$ cat src/rtl/uart_transmitter.sv
// uart_transmitter: 8N1 serial transmitter with a valid/ready byte input.
// Frame on o_tx: start bit (0), i_data[0] .. i_data[7], stop bit (1).
// Each bit is held for CLKS_PER_BIT clock cycles.
//
// Optional feature, selected by the macro UART_TX_BUFFER_EN:
//   defined   - a one-entry holding buffer accepts the next byte while a
//               frame is in flight, so frames can run back to back.
//   undefined - no buffer; a byte is accepted only in IDLE.
//
// All outputs are registers. o_ready and o_busy are loaded with the value
// that matches the next state, so they track the state with no extra lag.
module uart_transmitter #(
    parameter int unsigned CLKS_PER_BIT = 1395968
) (
    input  logic       clk,
    input  logic       i_reset_n,
    input  logic [0:7] i_data,
    input  logic       i_valid,
    output logic       o_ready,
    output logic       o_tx,
    output logic       o_busy
);

    // Last counter value of a bit period; the counter wraps to zero after it.
    localparam logic [23:0] CNT_MAX = 24'(CLKS_PER_BIT - 32'd1);

    typedef enum logic [1:0] {
        IDLE      = 2'd0,
        START_BIT = 2'd1,
        DATA_BITS = 2'd2,
        STOP_BIT  = 2'd3
    } state_t;

    // Frame state registers and their next-state values.
    state_t      r_state;
    state_t      w_state_next;
    logic [23:0] r_cnt;
    logic [23:0] w_cnt_next;
    logic [2:0]  r_bit_idx;
    logic [2:0]  w_bit_idx_next;
    logic [0:7]  r_data;
    logic [0:7]  w_data_next;
    logic        r_tx;
    logic        w_tx_next;
    logic        r_ready;
    logic        w_ready_next;
    logic        r_busy;
    logic        w_busy_next;

    // Holding-buffer view seen by the frame logic (constant when absent).
    logic        w_buf_full;
    logic [0:7]  w_buf_data;

    logic        w_handshake;
    logic        w_bit_end;

    assign w_handshake = i_valid && r_ready;
    assign w_bit_end   = (r_cnt == CNT_MAX);

    // Next-state, counter, bit-index and shift-register selection.
    always_comb begin
        w_state_next   = r_state;
        w_cnt_next     = r_cnt;
        w_bit_idx_next = r_bit_idx;
        w_data_next    = r_data;
        case (r_state)
            IDLE: begin
                w_cnt_next     = 24'd0;
                w_bit_idx_next = 3'd0;
                if (w_buf_full) begin
                    // A byte buffered on the last stop-bit edge starts now.
                    w_data_next  = w_buf_data;
                    w_state_next = START_BIT;
                end else if (w_handshake) begin
                    w_data_next  = i_data;
                    w_state_next = START_BIT;
                end else begin
                    w_state_next = IDLE;
                end
            end
            START_BIT: begin
                if (w_bit_end) begin
                    w_cnt_next     = 24'd0;
                    w_bit_idx_next = 3'd0;
                    w_state_next   = DATA_BITS;
                end else begin
                    w_cnt_next = r_cnt + 24'd1;
                end
            end
            DATA_BITS: begin
                if (w_bit_end) begin
                    w_cnt_next = 24'd0;
                    if (r_bit_idx == 3'd7) begin
                        w_bit_idx_next = 3'd0;
                        w_state_next   = STOP_BIT;
                    end else begin
                        w_bit_idx_next = r_bit_idx + 3'd1;
                    end
                end else begin
                    w_cnt_next = r_cnt + 24'd1;
                end
            end
            STOP_BIT: begin
                if (w_bit_end) begin
                    w_cnt_next     = 24'd0;
                    w_bit_idx_next = 3'd0;
                    if (w_buf_full) begin
                        // Chain straight into the next frame, no idle cycle.
                        w_data_next  = w_buf_data;
                        w_state_next = START_BIT;
                    end else begin
                        w_state_next = IDLE;
                    end
                end else begin
                    w_cnt_next = r_cnt + 24'd1;
                end
            end
            default: begin
                w_cnt_next     = 24'd0;
                w_bit_idx_next = 3'd0;
                w_state_next   = IDLE;
            end
        endcase
    end

    // Line level for the next cycle, so o_tx changes on the state's first edge.
    always_comb begin
        w_tx_next = 1'b1;
        case (w_state_next)
            IDLE:      w_tx_next = 1'b1;
            START_BIT: w_tx_next = 1'b0;
            DATA_BITS: w_tx_next = w_data_next[w_bit_idx_next];
            STOP_BIT:  w_tx_next = 1'b1;
            default:   w_tx_next = 1'b1;
        endcase
    end

`ifdef UART_TX_BUFFER_EN
    logic [0:7] r_buf;
    logic       r_buf_full;
    logic       w_fill_buf;
    logic       w_load_buf;
    logic       w_buf_full_next;

    // Any handshake outside IDLE parks the byte in the buffer.
    assign w_fill_buf      = w_handshake && (r_state != IDLE);
    // The buffer drains into the shift register when a new frame starts from it.
    assign w_load_buf      = r_buf_full &&
                             ((r_state == IDLE) || ((r_state == STOP_BIT) && w_bit_end));
    assign w_buf_full_next = w_fill_buf ? 1'b1 : (w_load_buf ? 1'b0 : r_buf_full);
    assign w_buf_full      = r_buf_full;
    assign w_buf_data      = r_buf;
    assign w_ready_next    = !w_buf_full_next;
    assign w_busy_next     = (w_state_next != IDLE) || w_buf_full_next;

    // Holding buffer: a fill on the same edge as a drain keeps the new byte.
    always_ff @(posedge clk or negedge i_reset_n) begin
        if (!i_reset_n) begin
            r_buf      <= 8'h00;
            r_buf_full <= 1'b0;
        end else if (w_fill_buf) begin
            r_buf      <= i_data;
            r_buf_full <= 1'b1;
        end else if (w_load_buf) begin
            r_buf_full <= 1'b0;
        end else begin
            r_buf_full <= r_buf_full;
        end
    end
`else
    assign w_buf_full   = 1'b0;
    assign w_buf_data   = 8'h00;
    assign w_ready_next = (w_state_next == IDLE);
    assign w_busy_next  = (w_state_next != IDLE);
`endif

    // Frame state and registered outputs; reset drops any frame in flight.
    always_ff @(posedge clk or negedge i_reset_n) begin
        if (!i_reset_n) begin
            r_state   <= IDLE;
            r_cnt     <= 24'd0;
            r_bit_idx <= 3'd0;
            r_data    <= 8'h00;
            r_tx      <= 1'b1;
            r_ready   <= 1'b1;
            r_busy    <= 1'b0;
        end else begin
            r_state   <= w_state_next;
            r_cnt     <= w_cnt_next;
            r_bit_idx <= w_bit_idx_next;
            r_data    <= w_data_next;
            r_tx      <= w_tx_next;
            r_ready   <= w_ready_next;
            r_busy    <= w_busy_next;
        end
    end

    assign o_tx    = r_tx;
    assign o_ready = r_ready;
    assign o_busy  = r_busy;

endmodule

$ cat config.mk
export PLATFORM = ihp-sg13g2
export DESIGN_NAME = uart_transmitter
export DESIGN_NICKNAME = d
export VERILOG_FILES = /design/src/rtl/uart_transmitter.sv
export SDC_FILE = /design/constraint.sdc
export NUM_CORES = 1
export LEC_CHECK = 0
export BUFFER_PORTS_ARGS = -buffer_cell sg13g2_buf_4
export CORE_MARGIN = 24
export CORE_UTILIZATION = 26
export CTS_CLUSTER_SIZE = 5
export DETAILED_ROUTE_END_ITERATION = 7
export HOLD_SLACK_MARGIN = 0.08
export MAX_ROUTING_LAYER = Metal4
export PLACE_DENSITY = 0.41
export SYNTH_ARGS = -nofsm -noshare
export SYNTH_HDL_FRONTEND = slang
export SYNTH_SLANG_ARGS = --single-unit
$ cat constraint.sdc
create_clock -name clk -period 1.9 [get_ports clk]
set_clock_uncertainty 0.05 [all_clocks]
set_input_delay 0.19 -clock clk [delete_from_list [all_inputs] [get_ports clk]]
set_output_delay 0.19 -clock clk [all_outputs]
set_load 0.01 [all_outputs]
==> results.toml <==
[layout]
syn2layout_area_growth_pct = 13.50
nFillCells = 894
n_antenna_cell = 0
drive_gt1_share_pct = 12.55
finalNonFillerCells = 255
final_area_sq_um = 4211
nNetsFinal = 268
post-route-util_pct = 31.20

[cts]
insertion_delay_ns = 0.23
path_clk_slew_ns = 0.04
cts.sink_count = 40
clk_path_buf_depth = 2
htree_levels = 3
cts_buffers = 9
cts_tree = "built"
cts_root_buf = "buf_4"

[worst_setup_path]
path_max_fanout = 4
startpoint_type = "flop"
rr_endpoint = "o_tx$_DFF_PN1_"
r2r-start = "r_cnt[9]$_DFF_PN0_"
path_class = "reg -> reg"
endpoint_kind = "flop"
r2r_slack_ns = 0.18
rr_worst_depth = 10
critPathArrivalTime_ns = 1.77
required_ns = 1.95

[timing]
min_period_ns = 1.720
relSlewSlack_pct = 90.46
finalHoldViolCount = 0
fin_crit_sh_pct = 90.51
setup_violations = 0
setup_slack_ns = 0.1804
hold_slack_ns = 0.1131
worst-slew-pin-transition_ns = 0.2392
setup_tns_ns = 0
fmax_mhz = 581.5
drv_slew = 0
drv_fanout = 0

[yosys]
synthesis.nets = 222
yosys-top-cells-count = "dfrbpq_1 (40), nor2_1 (38), inv_1 (16), nand2_1 (16), xnor2_1 (15)"
synthSimpleGateAreaFrac_pct = 24.89
yosysMostFrequentCell = "dfrbpq_1"
synth_cells = 211
syn_avg_cell_area_sq_um = 17.59
yosys_warnings = 1
ys_types = 28
seq_area_frac_synth_pct = 52.81
netlist_area_sq_um = 3710
synth-main-ff-cell = "dfrbpq_1"
yosys.area.top_type_share_pct = 52.81
synth_compound_area_share_pct = 3.568
synth-xor-area-share_pct = 9.780
synth_comb_area_leader = "simple AND/OR/NAND/NOR gates"
synthMuxAreaShare_pct = 5.428
synth.area.top_cells = "dfrbpq_1 (53%), nor2_1 (7.4%), xnor2_1 (5.9%)"
synth_top_cell_by_area = "dfrbpq_1"
synth-seq-cells = 40

[route]
wirelength_um = 6131
remaining_drc_errors = 0
drtIter0Drc = 63
wl_metal2_um = 3354
ant_nets = 0
wl_metal4_um = 14
wl_per_cell_um = 24.04
viasPerCell = 5.918
wl_metal3_um = 2763
dr.pass1.iters = 4
num_vias = 1509

[global_route]
antenna_found_initial = 0
gr-usage-all-layers_pct = 4.460
grt_pass1_wl_um = 10100
grt_pass1_vias = 1656
grt_max_degree = 9
grt_overflow_total = 0

[worst_hold_path]
hp-start = "i_data[4]"
worstHoldEndpoint = "r_data[4]$_DFF_PN0_"
hold_path.class = "in -> reg"
holdPathStages = 2

[die]
start_util_pct = 27.49
n_tap_cell = 0
die_area_sq_um = 28040
std_cell_rows = 30
pin_count = 14
die_x_um = 167.5
core_sq_um = 13500
dieHeight_um = 167.5

[power]
peakVddDrop_uv = 2251
power_leakage_nw = 597.1
p_per_area_nw_per_um2 = 357.0
finalPower_mw = 1.503

[placement]
dp_hpwl_um = 4667
place_congestion = 0.5612
dp.cells = 239
place_area_sq_um = 4010
post-place-ws_ns = 0.1077
portBuffers = 13

[job]
drv_cap = 0

[status]
status = "complete, no violations"
[final cells by class]
cell class | instances | area (sq um) | area share, %
clock buffer | 9 | 130.6 | 3.102
multi-input combinational | 149 | 1620 | 38.47
timing repair buffer | 41 | 413.7 | 9.823
sequential | 40 | 1960 | 46.53
inverter | 16 | 87.09 | 2.068
[layout by cell type, fill, tap and decap left out, drive strengths merged, types with 6 or more instances in the layout]
master / Yosys / layout
buf: 6 / 49
dfrbpq: 40 / 40
inv: 16 / 16
mux2: 11 / 11
nand2: 16 / 16
nand3: 11 / 11
nand4: 8 / 8
nor2: 38 / 38
nor2b: 6 / 6
xnor2: 15 / 15
xor2: 10 / 10
[registers in the layout (all words and copies together) (netlist names)]
name / flops
o_tx: 1
o_busy: 1
r_state: 2
o_ready: 1
r_cnt: 24
r_bit_idx: 3
r_data: 8
[critical path: stages, from the launching register on]
cell,delay (ns)
dfrbpq_1,0.22
nor4_2,0.18
nand4_1,0.12
buf_2,0.12
buf_1,0.08
nor4_1,0.16
a22oi_1,0.17
mux2_1,0.16
mux2_2,0.14
a21o_1,0.11
o21ai_1,0.08
[kinds of logic (layout without fill, tap and decap cells)]
| kind of cell | Yosys count | after routing |
|---|---|---|
| xor+xnor | 25 | 25 |
| flops | 40 | 40 |
| compound gates | 12 | 12 |
| mux | 11 | 11 |
| simple gates | 101 | 101 |
| buf+inv | 22 | 66 |
[report_power, final]
part / internal, mW / switching [mW]
clock network: 0.174 / 0.188
registers: 1.12 / 0
logic: 0.0125 / 0.0131
[how the worst max path moves through the flow]
stage | endpoint | cells past startpoint | from
after floorplan | o_tx$_DFF_PN1_ | 9 | r_cnt[1]$_DFF_PN0_
after CTS | o_tx$_DFF_PN1_ | 8 | r_cnt[9]$_DFF_PN0_
final | o_tx$_DFF_PN1_ | 10 | r_cnt[9]$_DFF_PN0_
after detailed placement | o_tx$_DFF_PN1_ | 8 | r_cnt[9]$_DFF_PN0_
after global placement | o_tx$_DFF_PN1_ | 8 | r_cnt[22]$_DFF_PN0_
after global routing | o_tx$_DFF_PN1_ | 10 | r_cnt[0]$_DFF_PN0_
[routing by layer]
metal	global-route usage (%)	part of all wire (%)	vias up
Metal3	5.272	45	6
Metal1	-	-	833
Metal2	7.875	55	670
Metal4	0	0.23	0
Metal5	-	0	-
[repair_timing]
item / in CTS / in global routing
hold buffers: 0 / 1
setup buffers: 0 / 6
endpoints found under the hold margin: 0 / 1
endpoints found under the setup margin: 0 / 1
resized for setup: 0 / 0
No activity file was read; power rests on OpenSTA's default activity.
